### config.mk
export PLATFORM = ihp-sg13g2
export DESIGN_NAME = usb2_ep_rd_stream
export DESIGN_NICKNAME = d
export VERILOG_FILES = /design/src/rtl/usb2_ep_rd_stream_pkg.sv /design/src/rtl/usb2_crc16_byte.sv /design/src/rtl/usb2_ep_rd_stream.sv
export SDC_FILE = /design/constraint.sdc
export NUM_CORES = 1
export LEC_CHECK = 0
export ABC_AREA = 1
export ABC_CLOCK_PERIOD_IN_PS = 1800
export CAP_MARGIN = 20
export CORE_ASPECT_RATIO = 1.4
export CORE_MARGIN = 22
export CORE_UTILIZATION = 50
export DETAILED_ROUTE_END_ITERATION = 8
export DONT_BUFFER_PORTS = 1
export PLACE_DENSITY = 0.74
export REMOVE_ABC_BUFFERS = 1
export SYNTH_ARGS = -nofsm -noshare
export SYNTH_HDL_FRONTEND = slang
export SYNTH_SLANG_ARGS = --single-unit
### constraint.sdc
create_clock -name phy_clk -period 1.8 [get_ports phy_clk]
set_input_delay 0.36 -clock phy_clk [delete_from_list [all_inputs] [get_ports phy_clk]]
set_output_delay 0.36 -clock phy_clk [all_outputs]
set_load 0.01 [all_outputs]
### src/rtl/usb2_ep_rd_stream_pkg.sv
// Shared definitions for the USB 2.0 endpoint buffer readers/checkers.
// CRC states exist only when USB2_EP_RD_CRC16_EN is defined.
package usb2_ep_pkg;

  localparam logic [15:0] USB2_CRC16_POLY = 16'hA001;
  localparam logic [15:0] USB2_CRC16_INIT = 16'hFFFF;
  localparam int          USB2_EP_MAX_LEN = 1024;

  typedef enum logic [2:0] {
    ST_IDLE   = 3'd0,
    ST_STREAM = 3'd1,
`ifdef USB2_EP_RD_CRC16_EN
    ST_CRC_LO = 3'd2,
    ST_CRC_HI = 3'd3,
`endif
    ST_DONE   = 3'd4
  } ep_rd_state_e;

endpackage

### src/rtl/usb2_crc16_byte.sv
// Combinational CRC16 (reflected 0x8005) byte step, shared with the receive checker.
// Present only when USB2_EP_RD_CRC16_EN is defined.
`ifdef USB2_EP_RD_CRC16_EN
module usb2_crc16_byte
  import usb2_ep_pkg::*;
(
  input  logic [15:0] i_crc,
  input  logic [7:0]  i_dat,
  output logic [15:0] o_crc
);

  logic [15:0] w_c;

  always_comb begin
    w_c = i_crc ^ {8'h00, i_dat};
    for (int i = 0; i < 8; i++) begin
      w_c = w_c[0] ? ((w_c >> 1) ^ USB2_CRC16_POLY) : (w_c >> 1);
    end
    o_crc = w_c;
  end

endmodule
`endif

### src/rtl/usb2_ep_rd_stream.sv
// Endpoint RAM packet reader: registered-address RAM fetch into a 2-entry skid FIFO,
// presented as a valid/ready byte stream. Optional CRC16 trailer under USB2_EP_RD_CRC16_EN.
module usb2_ep_rd_stream
  import usb2_ep_pkg::*;
#(
  parameter int LEN_W = 11,
  parameter int ADR_W = 10
)(
  input  logic             phy_clk,
  input  logic             reset_n,
  input  logic             start,
  input  logic [ADR_W-1:0] base_adr,
  input  logic [LEN_W-1:0] length,
  input  logic             abort,
  output logic [ADR_W-1:0] rd_adr,
  input  logic [7:0]       rd_dat_r,
  output logic [7:0]       out_data,
  output logic             out_valid,
  output logic             out_last,
  input  logic             out_ready,
  output logic             busy,
  output logic             done
);

  ep_rd_state_e     r_state, w_nxt;
  logic [LEN_W-1:0] r_len, r_fetch_cnt, r_sent_cnt;
  logic [ADR_W-1:0] r_adr;
  logic             r_rd_pend;
  logic [7:0]       r_out_dat, r_skd_dat;
  logic             r_out_vld, r_skd_vld;

  logic       w_stream, w_pop, w_fetch_rem, w_room, w_commit;
  logic       w_last_pay, w_pay_done, w_out_free;
  logic [1:0] w_load;

  assign w_stream    = (r_state == ST_STREAM);
  assign w_pop       = w_stream & r_out_vld & out_ready;
  assign w_fetch_rem = (r_fetch_cnt != r_len);
  // Bytes held or landing next edge; a same-cycle pop frees one slot.
  assign w_load      = {1'b0, r_out_vld} + {1'b0, r_skd_vld} + {1'b0, r_rd_pend};
  assign w_room      = (w_load < 2'd2) || ((w_load == 2'd2) && w_pop);
  assign w_commit    = w_stream & w_fetch_rem & w_room & ~abort;
  assign w_last_pay  = (r_sent_cnt == (r_len - LEN_W'(1)));
  assign w_pay_done  = w_pop & w_last_pay;
  assign w_out_free  = ~r_out_vld | w_pop;
  assign rd_adr      = r_adr;

`ifdef USB2_EP_RD_CRC16_EN
  logic [15:0] r_crc, w_crc_nxt, w_crc_out;

  usb2_crc16_byte u_crc (
    .i_crc (r_crc),
    .i_dat (r_out_dat),
    .o_crc (w_crc_nxt)
  );

  assign w_crc_out = ~r_crc;

  always_ff @(posedge phy_clk or negedge reset_n) begin
    if (!reset_n)                      r_crc <= USB2_CRC16_INIT;
    else if (r_state == ST_IDLE && start) r_crc <= USB2_CRC16_INIT;
    else if (w_pop)                    r_crc <= w_crc_nxt;
  end
`endif

  always_ff @(posedge phy_clk or negedge reset_n) begin
    if (!reset_n) r_state <= ST_IDLE;
    else          r_state <= w_nxt;
  end

  always_comb begin
    w_nxt = r_state;
    case (r_state)
      ST_IDLE:   if (start) w_nxt = ST_STREAM;
      ST_STREAM: begin
        if (abort) w_nxt = ST_DONE;
        else if ((r_len == '0) || w_pay_done)
`ifdef USB2_EP_RD_CRC16_EN
          w_nxt = ST_CRC_LO;
`else
          w_nxt = ST_DONE;
`endif
      end
`ifdef USB2_EP_RD_CRC16_EN
      ST_CRC_LO: begin
        if (abort)          w_nxt = ST_DONE;
        else if (out_ready) w_nxt = ST_CRC_HI;
      end
      ST_CRC_HI: begin
        if (abort)          w_nxt = ST_DONE;
        else if (out_ready) w_nxt = ST_DONE;
      end
`endif
      ST_DONE:   w_nxt = ST_IDLE;
      default:   w_nxt = ST_IDLE;
    endcase
  end

  always_comb begin
    out_data  = r_out_dat;
    out_valid = w_stream & r_out_vld;
    out_last  = 1'b0;
    busy      = (r_state != ST_IDLE);
    done      = (r_state == ST_DONE);
`ifdef USB2_EP_RD_CRC16_EN
    if (r_state == ST_CRC_LO) begin
      out_data  = w_crc_out[7:0];
      out_valid = 1'b1;
    end else if (r_state == ST_CRC_HI) begin
      out_data  = w_crc_out[15:8];
      out_valid = 1'b1;
      out_last  = 1'b1;
    end
`else
    out_last = w_stream & r_out_vld & w_last_pay;
`endif
  end

  always_ff @(posedge phy_clk or negedge reset_n) begin
    if (!reset_n) begin
      r_len       <= '0;
      r_adr       <= '0;
      r_fetch_cnt <= '0;
      r_sent_cnt  <= '0;
      r_rd_pend   <= 1'b0;
      r_out_dat   <= '0;
      r_out_vld   <= 1'b0;
      r_skd_dat   <= '0;
      r_skd_vld   <= 1'b0;
    end else if (r_state == ST_IDLE && start) begin
      r_len       <= length;
      r_adr       <= base_adr;
      r_fetch_cnt <= '0;
      r_sent_cnt  <= '0;
      r_rd_pend   <= 1'b0;
      r_out_vld   <= 1'b0;
      r_skd_vld   <= 1'b0;
    end else if (abort && r_state != ST_IDLE) begin
      r_rd_pend <= 1'b0;
      r_out_vld <= 1'b0;
      r_skd_vld <= 1'b0;
    end else begin
      // rd_adr is captured by the RAM every edge; only committed captures land in the FIFO.
      r_rd_pend <= w_commit;
      if (w_commit) begin
        r_adr       <= r_adr + ADR_W'(1);
        r_fetch_cnt <= r_fetch_cnt + LEN_W'(1);
      end
      if (w_pop) r_sent_cnt <= r_sent_cnt + LEN_W'(1);
      if (w_out_free) begin
        if (r_skd_vld) begin
          r_out_dat <= r_skd_dat;
          r_out_vld <= 1'b1;
          r_skd_vld <= r_rd_pend;
          if (r_rd_pend) r_skd_dat <= rd_dat_r;
        end else if (r_rd_pend) begin
          r_out_dat <= rd_dat_r;
          r_out_vld <= 1'b1;
        end else begin
          r_out_vld <= 1'b0;
        end
      end else if (r_rd_pend) begin
        r_skd_dat <= rd_dat_r;
        r_skd_vld <= 1'b1;
      end
    end
  end

endmodule

==> results of run 1 <==
==> where the power goes <==
group          switching [mW]  internal, mW
sequential              0.275          2.52
combinational           0.571         0.439
clock                   0.390         0.669
total                    1.24          3.62
==> logic make-up (layout without fill, tap and decap cells) <==
group	Yosys count	after routing
AO/OA/AOI/OAI	62	62
XOR/XNOR	23	23
buffers and inverters	66	101
flip-flops	64	64
multiplexers	9	9
AND/OR/NAND/NOR	191	191
==> layout by cell type, fill, tap and decap left out, types with 12 or more instances in the layout <==
cell type,netlist,layout
sg13g2_inv_1,49,46
sg13g2_nand2_1,67,60
sg13g2_a21oi_1,25,25
sg13g2_buf_1,12,26
sg13g2_xnor2_1,18,18
sg13g2_dfrbpq_1,64,60
sg13g2_nor3_1,24,24
sg13g2_o21ai_1,30,30
sg13g2_buf_8,0,16
sg13g2_nand3_1,17,17
sg13g2_nand2_2,5,12
sg13g2_nor2_1,47,45
==> final cells by class <==
cell class	instances	area, sq um	share of cell area [%]
clock buffer	17	391.9	5.768
inverter	52	301.2	4.433
multi-input combinational	285	2716	39.97
sequential	64	3143	46.25
timing repair buffer	32	243.1	3.578
==> state kept, by name (all words and copies together), names as in the netlist <==
| signal | flops |
|---|---|
| r_state | 2 |
| r_sent_cnt | 11 |
| rd_adr | 10 |
| r_skd_dat | 8 |
| r_len | 11 |
| out_data | 8 |
| r_out_vld | 1 |
| r_skd_vld | 1 |
| r_fetch_cnt | 11 |
| r_rd_pend | 1 |
==> critical path, delay by kind of cell (launching register included) <==
kind	cells	cell delay [ps]
DFF	1	190
and+or+nand+nor	10	830
xor gates and xnor gates	1	90
buffers and inverters	1	120
==> cells in the mapped netlist (4+ instances only) <==
cell and number:
sg13g2_inv_1 49, sg13g2_buf_1 12, sg13g2_nand2_1 67, sg13g2_mux2_1 9
sg13g2_xor2_1 5, sg13g2_a21oi_1 25, sg13g2_nand4_1 5, sg13g2_nor3_1 24
sg13g2_nor2_2 8, sg13g2_nor2_1 47, sg13g2_o21ai_1 30, sg13g2_nand3_1 17
sg13g2_xnor2_1 18, sg13g2_nor2b_1 4, sg13g2_dfrbpq_1 64, sg13g2_nand2_2 5
==> metal layers <==
layer / up-vias / GRT usage, % / wire [um]
Metal1: 1463 / - / -
Metal2: 1170 / 16.25 / 5679
Metal3: 49 / 9.069 / 4499
Metal4: 0 / 0.1549 / 345
Metal5: - / 0 / 0
==> per-stage QoR <==
step                instances  worst slack [ps]  utilization [%]  hold slack, ps
finish                    450            -119.6            56.20           128.0
floorplan                 401            -409.2                -           268.0
CTS                       448            -173.6            55.69           130.1
detailed placement        425             115.4            52.01           282.5
global route              450            -227.8            56.20           105.9
global placement          425             163.8            52.01           280.1
==> repair_timing <==
action                     in CTS  in global routing
pin swaps                       9                  7
setup endpoints to repair       1                  1
gates resized for setup         5                 15
setup buffers                   6                  2
==> path summary, 6_finish.rpt <==
kind | startpoint | end | cells after the start
min reg2reg | r_skd_dat[7]$_DFFE_PN0P_ | r_skd_dat[7]$_DFFE_PN0P_ | 2
max | r_len[1]$_DFFE_PN0P_ | out_last | 12
min | reset_n | rd_adr[8]$_DFFE_PN0P_ | 0
max reg2reg | rd_adr[1]$_DFFE_PN0P_ | rd_adr[9]$_DFFE_PN0P_ | 14
min in group phy_clk | length[9] | r_len[9]$_DFFE_PN0P_ | 2
max in group asynchronous | reset_n | out_data[0]$_DFFE_PN0P_ | 0
==> metrics.txt, run 1 <==
drt drc 0; chip width 138.3 um; result of the run complete, but fails checks; total count of hold-check failures in the final report 0; CTS H-tree depth 4; Fillers 684; transition time of the tightest slew-check pin 231.7 ps; Static Leak 363.0 nW; share of the synthesized area in compound gates (AO/OA/AOI/OAI) 9.447%; minimum clock period 1920 ps; per-instance average area after synthesis 14.99 sq um; biggest area consumer among synthesized cells sg13g2_dfrbpq_1; count of inserted tapcells 0; global route total overflow 0; simple-gate share of the synthesized area 25.69%; initial antenna violation count 0; class of the tightest hold or removal check input pin to asynchronous set/reset pin; final-layout setup total negative slack -119.6 ps; clock root buffer master sg13g2_buf_4; core outline area 0.01209 sq mm; cell repeated most along the worst path sg13g2_nand2_1; maximum capacitance violations 0; Vias 2682; CTS buffer count 17; Wirelength per Cell 23.39 um; total setup violations reported at the end of the flow 1; insertion delay of the later-clocked pin in the worst-skew pair 340 ps; top cell type's share of synthesized area 50.39%; CTS Buffer Depth 2; final clock period utilization by the worst path 106.6%; post-layout net count 486; delay of the slowest critical-path stage 190 ps; Arr. time, crit path 1560 ps; number of clock sinks 64; I/O pin total 56; XOR/XNOR share of the synthesized area 5.366%; Final WS setup -119.6 ps; global-route wire length before repair 16460 um; Crit. End Element output port; Pins Over Slew Limit 0; kind of start point of the critical path flip-flop; mux contribution to synthesized area 2.625%; part of the Yosys area used for sequential elements 50.39%; area growth from synthesis to layout 9.216%; class of the most critical setup path flip-flop to output port; Total Routing Usage GR 6.129%; violation count after the first detailed-route iteration 123; starting utilization of the core area 51.46%; Fmax achieved 0.5210 GHz; dominant synthesized flop cell sg13g2_dfrbpq_1; cell area after synthesis 0.006222 sq mm; via density per instance 5.960; failing checks max-fanout violations, negative setup slack; CP Cell Sequence nor2_2, nand4_1, buf_1, nand2_1, xnor2_1, nand2_1, nor2_1, nand2_1, nor2_2, nand2_2, nor2b_2, and3_2; num rows 34; total of hold buffers inserted after clock tree synthesis 0; IO Port Bufs 0; Die Area 0.02433 sq mm; Post-DRT Antenna Nets 0; final wirelength 10520 um; Final Cell Area 0.006795 sq mm; share of cells above drive strength 1 13.78%; maximum net fanout on the critical path 3; total power divided by cell area 715.2 mW/mm^2; largest family of logic cells by synthesized area simple AND/OR/NAND/NOR gates; number of max-fanout violations in the final report 1; maximum vdd drop 6972 uV; relative slew slack 90.76%; RSZ-0062 raised after global routing yes; required time at the worst-slack endpoint 1440 ps; antenna fix cells 0; number of storage elements in the synthesis netlist 64; clock-pin slew on the worst setup and hold paths 30 ps; number of iterations in the first detailed-routing pass 4; count of yosys warnings during synthesis 1; cell area reported after detailed placement 0.006289 sq mm; Post-Route Skew 7.039 ps; register-to-register setup slack 250 ps; cells after synthesis 415; via count of the first global-routing pass 2540; DIE HEIGHT 176.0 um; number of distinct library cells after synthesis 31; largest net degree at the start of global routing 65; Synth area leaders sg13g2_dfrbpq_1 50%, sg13g2_nand2_1 7.8%, sg13g2_nor2_1 5.5%; crit path max-delay cell type sg13g2_dfrbpq_2; clock tree from TritonCTS done; Total Power Consumption 4.859 mW; final weighted congestion in routability-driven placement 0.5271; HPWL after DPL 7974 um
(Power assumes the default switching activity.)
==> run 2, diff against run 1 <==
Settings changed: ABC_CLOCK_PERIOD_IN_PS 1800 to 2100, BUFFER_PORTS_ARGS set to -buffer_cell sg13g2_buf_2, DONT_BUFFER_PORTS 1 to unset, PLACE_DENSITY 0.74 to 0.79.
Clock period 1.8 ns to 2.1 ns, I/O delays scaled along.
==> run 2 against run 1 <==
The run ends with max-fanout violations unresolved. Clock skew shrank 2.2 ps. Clock power fell by 15%. Sequential power shrank 16%. Setup slack improved by 150 ps. Critical path type unchanged. Highest routed layer unchanged.
==> metrics.txt, run 2 (synthesized netlist as in run 1, its figures left out) <==
DIE HEIGHT 176.0 um (unchanged); clock-pin slew on the worst setup and hold paths 30 ps (about the same); worst hold slack 262.6 ps (was 128.0 ps); class of the tightest hold or removal check input pin to flip-flop (was input pin to asynchronous set/reset pin); maximum vdd drop 7876 uV (was 6972 uV); relative slew slack 90.20% (was 90.76%); Finished Layout Cells 515 (was 450); drt drc 0 (unchanged); insertion delay of the later-clocked pin in the worst-skew pair 330 ps (was 340 ps); Crit. End Element output port (unchanged); clock root buffer master sg13g2_buf_4 (unchanged); count of placed standard cells including taps 487 (was 425); post-layout net count 551 (was 486); Vias 3010 (was 2682); total power divided by cell area 583.0 mW/mm^2 (was 715.2 mW/mm^2); Fmax achieved 0.4826 GHz; Static Leak 336.6 nW (was 363.0 nW); fraction of Metal2 tracks used by global routing 18.11% (was 16.25%); HPWL after DPL 8871 um (was 7974 um); minimum clock period 2072 ps; transition time of the tightest slew-check pin 245.7 ps (was 231.7 ps); chip width 138.3 um (unchanged); maximum capacitance violations 0 (unchanged); number of max-fanout violations in the final report 1 (unchanged); most frequent cells in the layout 63 x sg13g2_nand2_1, 62 x sg13g2_dfrbpq_1, 59 x sg13g2_buf_2, 47 x sg13g2_inv_1, 44 x sg13g2_nor2_1 (was 60 x sg13g2_nand2_1, 60 x sg13g2_dfrbpq_1, 46 x sg13g2_inv_1, 45 x sg13g2_nor2_1, 30 x sg13g2_o21ai_1); result of the run complete, but fails checks (unchanged); number of iterations in the first detailed-routing pass 4 (unchanged); Total Routing Usage GR 6.759% (was 6.129%); commonest non-fill, non-tap cell in the layout sg13g2_nand2_1; starting utilization of the core area 51.46% (unchanged); Wirelength per Cell 21.75 um (was 23.39 um); global-route track usage on Metal4 0.1936% (was 0.1549%); required time at the worst-slack endpoint 1680 ps (was 1440 ps); clock tree from TritonCTS done (unchanged); total count of hold-check failures in the final report 0 (unchanged); final weighted congestion in routability-driven placement 0.5339 (was 0.5271); area growth from synthesis to layout 18.08% (was 9.216%); cell area reported after detailed placement 0.006837 sq mm (was 0.006289 sq mm); CTS Buffer Depth 2 (unchanged); final wirelength 11200 um (was 10520 um); total of hold buffers inserted after clock tree synthesis 0 (unchanged); CTS H-tree depth 4 (unchanged); count of inserted tapcells 0 (unchanged); registers with the highest flip-flop counts r_fetch_cnt: 11 flops, r_len: 11 flops, r_sent_cnt: 11 flops (unchanged); total setup violations reported at the end of the flow 0 (was 1); number of clock sinks 64 (unchanged); global route total overflow 0 (unchanged); via count of the first global-routing pass 2945 (was 2540); Post-Route Skew 4.824 ps (was 7.039 ps); Metal3 GRT Util 9.846% (was 9.069%); failing checks max-fanout violations (was max-fanout violations, negative setup slack); kind of start point of the critical path flip-flop (unchanged); global-route wire length before repair 18340 um (was 16460 um); Post-DRT Antenna Nets 0 (unchanged); post-route core utilization 60.76% (was 56.20%); Arr. time, crit path 1650 ps (was 1560 ps); num rows 34 (unchanged); Fillers 649 (was 684); via density per instance 5.845 (was 5.960); largest net degree at the start of global routing 17 (was 65); share of cells above drive strength 1 21.17% (was 13.78%); Final Cell Area 0.007347 sq mm (was 0.006795 sq mm); RSZ-0062 raised after global routing yes (unchanged); Die Area 0.02433 sq mm (unchanged); Total Power Consumption 4.283 mW (was 4.859 mW); Pins Over Slew Limit 0 (unchanged); class of the most critical setup path flip-flop to output port (unchanged); initial antenna violation count 0 (unchanged); IO Port Bufs 55 (was 0); global-route layer with the greatest usage Metal2 (unchanged); violation count after the first detailed-route iteration 166 (was 123); maximum net fanout on the critical path 4 (was 3); antenna fix cells 0 (unchanged); core outline area 0.01209 sq mm (unchanged); final clock period utilization by the worst path 98.67%; CTS buffer count 17 (unchanged); I/O pin total 56 (unchanged)
[run 2: final timing paths]
path                                            startpoint                       end  slack (ps)  cells past startpoint
worst max-delay path                  r_len[1]$_DFFE_PN0P_                  out_last          30                     13
worst min-delay path                           base_adr[0]     rd_adr[0]$_DFFE_PN0P_         260                      3
worst max register to register  r_fetch_cnt[0]$_DFFE_PN0P_     rd_adr[9]$_DFFE_PN0P_         460                     10
worst min register to register    r_skd_dat[0]$_DFFE_PN0P_  r_skd_dat[0]$_DFFE_PN0P_         290                      2
max in group asynchronous                          reset_n   out_data[3]$_DFFE_PN0P_        1260                      3
min in group asynchronous                          reset_n     r_len[10]$_DFFE_PN0P_         310                      1
[run 2: metrics by stage]
stage / setup slack [ps] / TNS, ps
final: 27.93 / 0
after global routing: -120.6 / -120.6
after CTS: 5.046 / 0
after detailed placement: 265.5 / 0
after global placement: 320.5 / 0
after floorplan: -169.2 / -2121
[run 2: layout make-up]
cell class	count	area (sq um)	area share, %
repair buffers	97	811.0	11.04
flip-flops and latches	64	3139	42.73
clock buffers	17	391.9	5.335
multi-input cells	285	2709	36.87
inverters	52	295.7	4.026
[run 2: power by group]
part | internal (mW) | switching, mW | total, mW
Clock | 0.573 | 0.323 | 0.897
Combinational | 0.469 | 0.586 | 1.06
Sequential | 2.15 | 0.181 | 2.33
[run 2: what timing repair did]
item | in CTS | in global routing
setup endpoints to repair | 1 | 1
resized for setup | 1 | 11
pin swaps | 4 | 6
gates cloned | 0 | 0
setup buffers | 7 | 4
[run 2: per-layer routing]
metal   wire, um  share of wire (%)
Metal2      5977                 53
Metal4       622                5.6
Metal3      4603                 41
Metal5         0                  0
[run 2: worst max-delay path, cell delays in order (launching register included)]
cell and delay, ps:
sg13g2_dfrbpq_2 190, sg13g2_nor2_2 90, sg13g2_nand3_1 140, sg13g2_buf_1 110
sg13g2_nor2_2 70, sg13g2_nand3_1 110, sg13g2_nand2_1 60, sg13g2_xnor2_1 90
sg13g2_nand2_1 70, sg13g2_nor2_2 80, sg13g2_nand2_2 50, sg13g2_nor2b_2 70
sg13g2_and3_1 120, sg13g2_buf_2 90
==> run 3, diff against run 2 <==
Settings changed: ABC_CLOCK_PERIOD_IN_PS 2100 to unset.
Clock period 2.1 ns to 2.38 ns, I/O delays scaled along.
==> run 3 against run 2 <==
The run still ends with max-fanout violations unresolved. Setup slack better by 150 ps. Clock power down 11%. First-iteration DRC count decreased by 18%. Largest cell class unchanged. Hold slack better by 30 ps. Sequential power decreased by 12%. Critical path depth down 3. Count of clock-buffer cells in the layout is the same. Sequential cell count unchanged. Combinational power fell by 16%. Sequential share of layout area rose by 0.79 points.
==> metrics.txt, run 3 (synthesized netlist as in run 1, its figures left out) <==
Metal3 WL post-DR 4577 um (was 4603 um); commonest non-fill, non-tap cell in the layout sg13g2_nand2_1 (unchanged); drt drc 0 (unchanged); registers with the highest flip-flop counts r_fetch_cnt: 11 flops, r_len: 11 flops, r_sent_cnt: 11 flops (unchanged); Detail Route Metal4 WL 400 um (was 622 um); violation count after the first detailed-route iteration 136 (was 166); number of buffers added for setup after CTS 0 (was 7); cell area reported after detailed placement 0.006813 sq mm (was 0.006837 sq mm); insertion delay of the later-clocked pin in the worst-skew pair 330 ps (about the same); RSZ-0062 raised after global routing no (was yes); launch point of the critical path r_len[2]$_DFFE_PN0P_ (was r_len[1]$_DFFE_PN0P_); post-layout net count 537 (was 551); via density per instance 5.774 (was 5.845); total of hold buffers inserted after clock tree synthesis 0 (unchanged); final clock period utilization by the worst path 92.52%; global route total overflow 0 (unchanged); maximum net fanout on the critical path 5 (was 4); register share of total power 54.7% (was 54.4%); starting utilization of the core area 51.46% (unchanged); design internal power 2.796 mW (was 3.192 mW); net switching component of the power 0.9484 mW (was 1.090 mW); required time at the worst-slack endpoint 1900 ps (was 1680 ps); largest net degree at the start of global routing 17 (unchanged); Die Area 0.02433 sq mm (unchanged); most frequent cells in the layout 67 x sg13g2_nand2_1, 64 x sg13g2_dfrbpq_1, 55 x sg13g2_buf_2, 49 x sg13g2_inv_1, 47 x sg13g2_nor2_1 (was 63 x sg13g2_nand2_1, 62 x sg13g2_dfrbpq_1, 59 x sg13g2_buf_2, 47 x sg13g2_inv_1, 44 x sg13g2_nor2_1); class of the most critical setup path flip-flop to output port (unchanged); final-layout setup total negative slack 0 ps (unchanged); CTS buffer count 17 (unchanged); CTS H-tree depth 4 (unchanged); total count of hold-check failures in the final report 0 (unchanged); core outline area 0.01209 sq mm (unchanged); DR top layer Metal4 (unchanged); Static Leak 347.9 nW (was 336.6 nW); failing checks max-fanout violations (unchanged); global-route wire length before repair 17820 um (was 18340 um); clock-pin slew on the worst setup and hold paths 30 ps (about the same); clock network power share 21.4% (was 20.9%); count of inserted tapcells 0 (unchanged); clock tree from TritonCTS done (unchanged); post-route core utilization 59.59% (was 60.76%); result of the run complete, but fails checks (unchanged); total power divided by cell area 519.8 mW/mm^2 (was 583.0 mW/mm^2); Vias 2893 (was 3010); number of clock sinks 64 (unchanged); total setup violations reported at the end of the flow 0 (unchanged); Metal2 wire length 6087 um (was 5977 um); Post-DRT Antenna Nets 0 (unchanged); number of max-fanout violations in the final report 1 (unchanged); Crit. End Element output port (unchanged); Pins Over Slew Limit 0 (unchanged); share of cells above drive strength 1 18.76% (was 21.17%); chip width 138.3 um (unchanged); num rows 34 (unchanged); Final Cell Area 0.007205 sq mm (was 0.007347 sq mm); area growth from synthesis to layout 15.81% (was 18.08%); minimum clock period 2202 ps; startpoint of the tightest hold check path r_skd_dat[6]$_DFFE_PN0P_ (was base_adr[0]); Post-Route Skew 3.144 ps (was 4.824 ps); transition time of the tightest slew-check pin 357.7 ps (was 245.7 ps); relative slew slack 85.73% (was 90.20%); part of the total power dissipated in combinational logic 23.9% (was 24.6%); DIE HEIGHT 176.0 um (unchanged); initial antenna violation count 0 (unchanged); Total Routing Usage GR 6.627% (was 6.759%); I/O pin total 56 (unchanged); Final WS setup 178.0 ps (was 27.93 ps); clock root buffer master sg13g2_buf_4 (unchanged); antenna fix cells 0 (unchanged); count of cells resized by post-cts repair 0 (was 1); worst flop-to-flop path startpoint r_state[0]$_DFFE_PN0P_ (was r_fetch_cnt[0]$_DFFE_PN0P_); CTS Buffer Depth 2 (unchanged); worst hold slack 292.2 ps (was 262.6 ps); final weighted congestion in routability-driven placement 0.5361 (was 0.5339); maximum vdd drop 5668 uV (was 7876 uV); kind of start point of the critical path flip-flop (unchanged); final wirelength 11070 um (was 11200 um); Wirelength per Cell 22.09 um (was 21.75 um); Fmax achieved 0.4541 GHz; IO Port Bufs 55 (unchanged); via count of the first global-routing pass 2854 (was 2945); number of iterations in the first detailed-routing pass 4 (unchanged); switching share of total power 25.32% (was 25.46%); class of the tightest hold or removal check flip-flop to flip-flop (was input pin to flip-flop); post-place setup slack 429.5 ps (was 265.5 ps); maximum capacitance violations 0 (unchanged); HPWL after DPL 8868 um (was 8871 um); Arr. time, crit path 1730 ps (was 1650 ps)
-- run 3: cell types whose count changed in the layout (fill, tap and decap cells not counted) --
| cell | delta |
|---|---|
| sg13g2_inv_2 | -2 |
| sg13g2_nand2_1 | +4 |
| sg13g2_dfrbpq_2 | -2 |
| sg13g2_nor2_2 | -3 |
| sg13g2_buf_1 | -10 |
| sg13g2_nor2_1 | +3 |
| sg13g2_inv_1 | +2 |
| sg13g2_nand2_2 | -4 |
| sg13g2_buf_2 | -4 |
| sg13g2_dfrbpq_1 | +2 |
-- run 3: per-layer routing --
| metal | GRT usage (%) | up-vias |
|---|---|---|
| Metal1 | - | 1568 |
| Metal2 | 18.01 | 1260 |
| Metal3 | 9.572 | 65 |
| Metal4 | 0.03873 | 0 |
| Metal5 | 0 | - |
-- run 3: layout make-up --
type	count	area, sq um
multi-input cells	285	2684
fillers	632	4886
clock buffers	17	391.9
repair buffers	83	702.2
flip-flops and latches	64	3135
inverters	52	292.1
-- run 3: worst max-delay path, stage by stage, from the launching register on --
cell             delay (ps)
sg13g2_dfrbpq_1         200
sg13g2_inv_1            110
sg13g2_nand4_1          230
sg13g2_nor3_2           150
sg13g2_nand4_1          230
sg13g2_nand2_1           80
sg13g2_nand2_1           50
sg13g2_nand2_1           40
sg13g2_nor2b_2          110
sg13g2_and3_1           110
sg13g2_buf_2             90
-- run 3: through the flow --
stage	instances	power (mW)
global placement	484	2.927
CTS	501	3.772
global route	501	3.946
finish	501	3.745
detailed placement	484	2.965
floorplan	401	2.616
-- run 3: final timing paths --
kind	slack, ps	cells after the start	endpoint
worst max register to register	630	12	r_fetch_cnt[2]$_DFFE_PN0P_
max in group asynchronous	1480	3	r_skd_dat[3]$_DFFE_PN0P_
worst min-delay path	290	2	r_skd_dat[6]$_DFFE_PN0P_
worst min register to register	290	2	r_skd_dat[6]$_DFFE_PN0P_
min in group asynchronous	360	1	rd_adr[8]$_DFFE_PN0P_
worst max-delay path	180	10	out_last
-- run 3: power groups by stage --
stage	Sequential (mW)	Clock, mW	Combinational, mW
floorplan	2.06	0	0.552
detailed placement	2.06	0	0.900
global route	2.08	0.858	1.01
finish	2.05	0.800	0.895
global placement	2.06	0	0.872
CTS	2.05	0.816	0.904
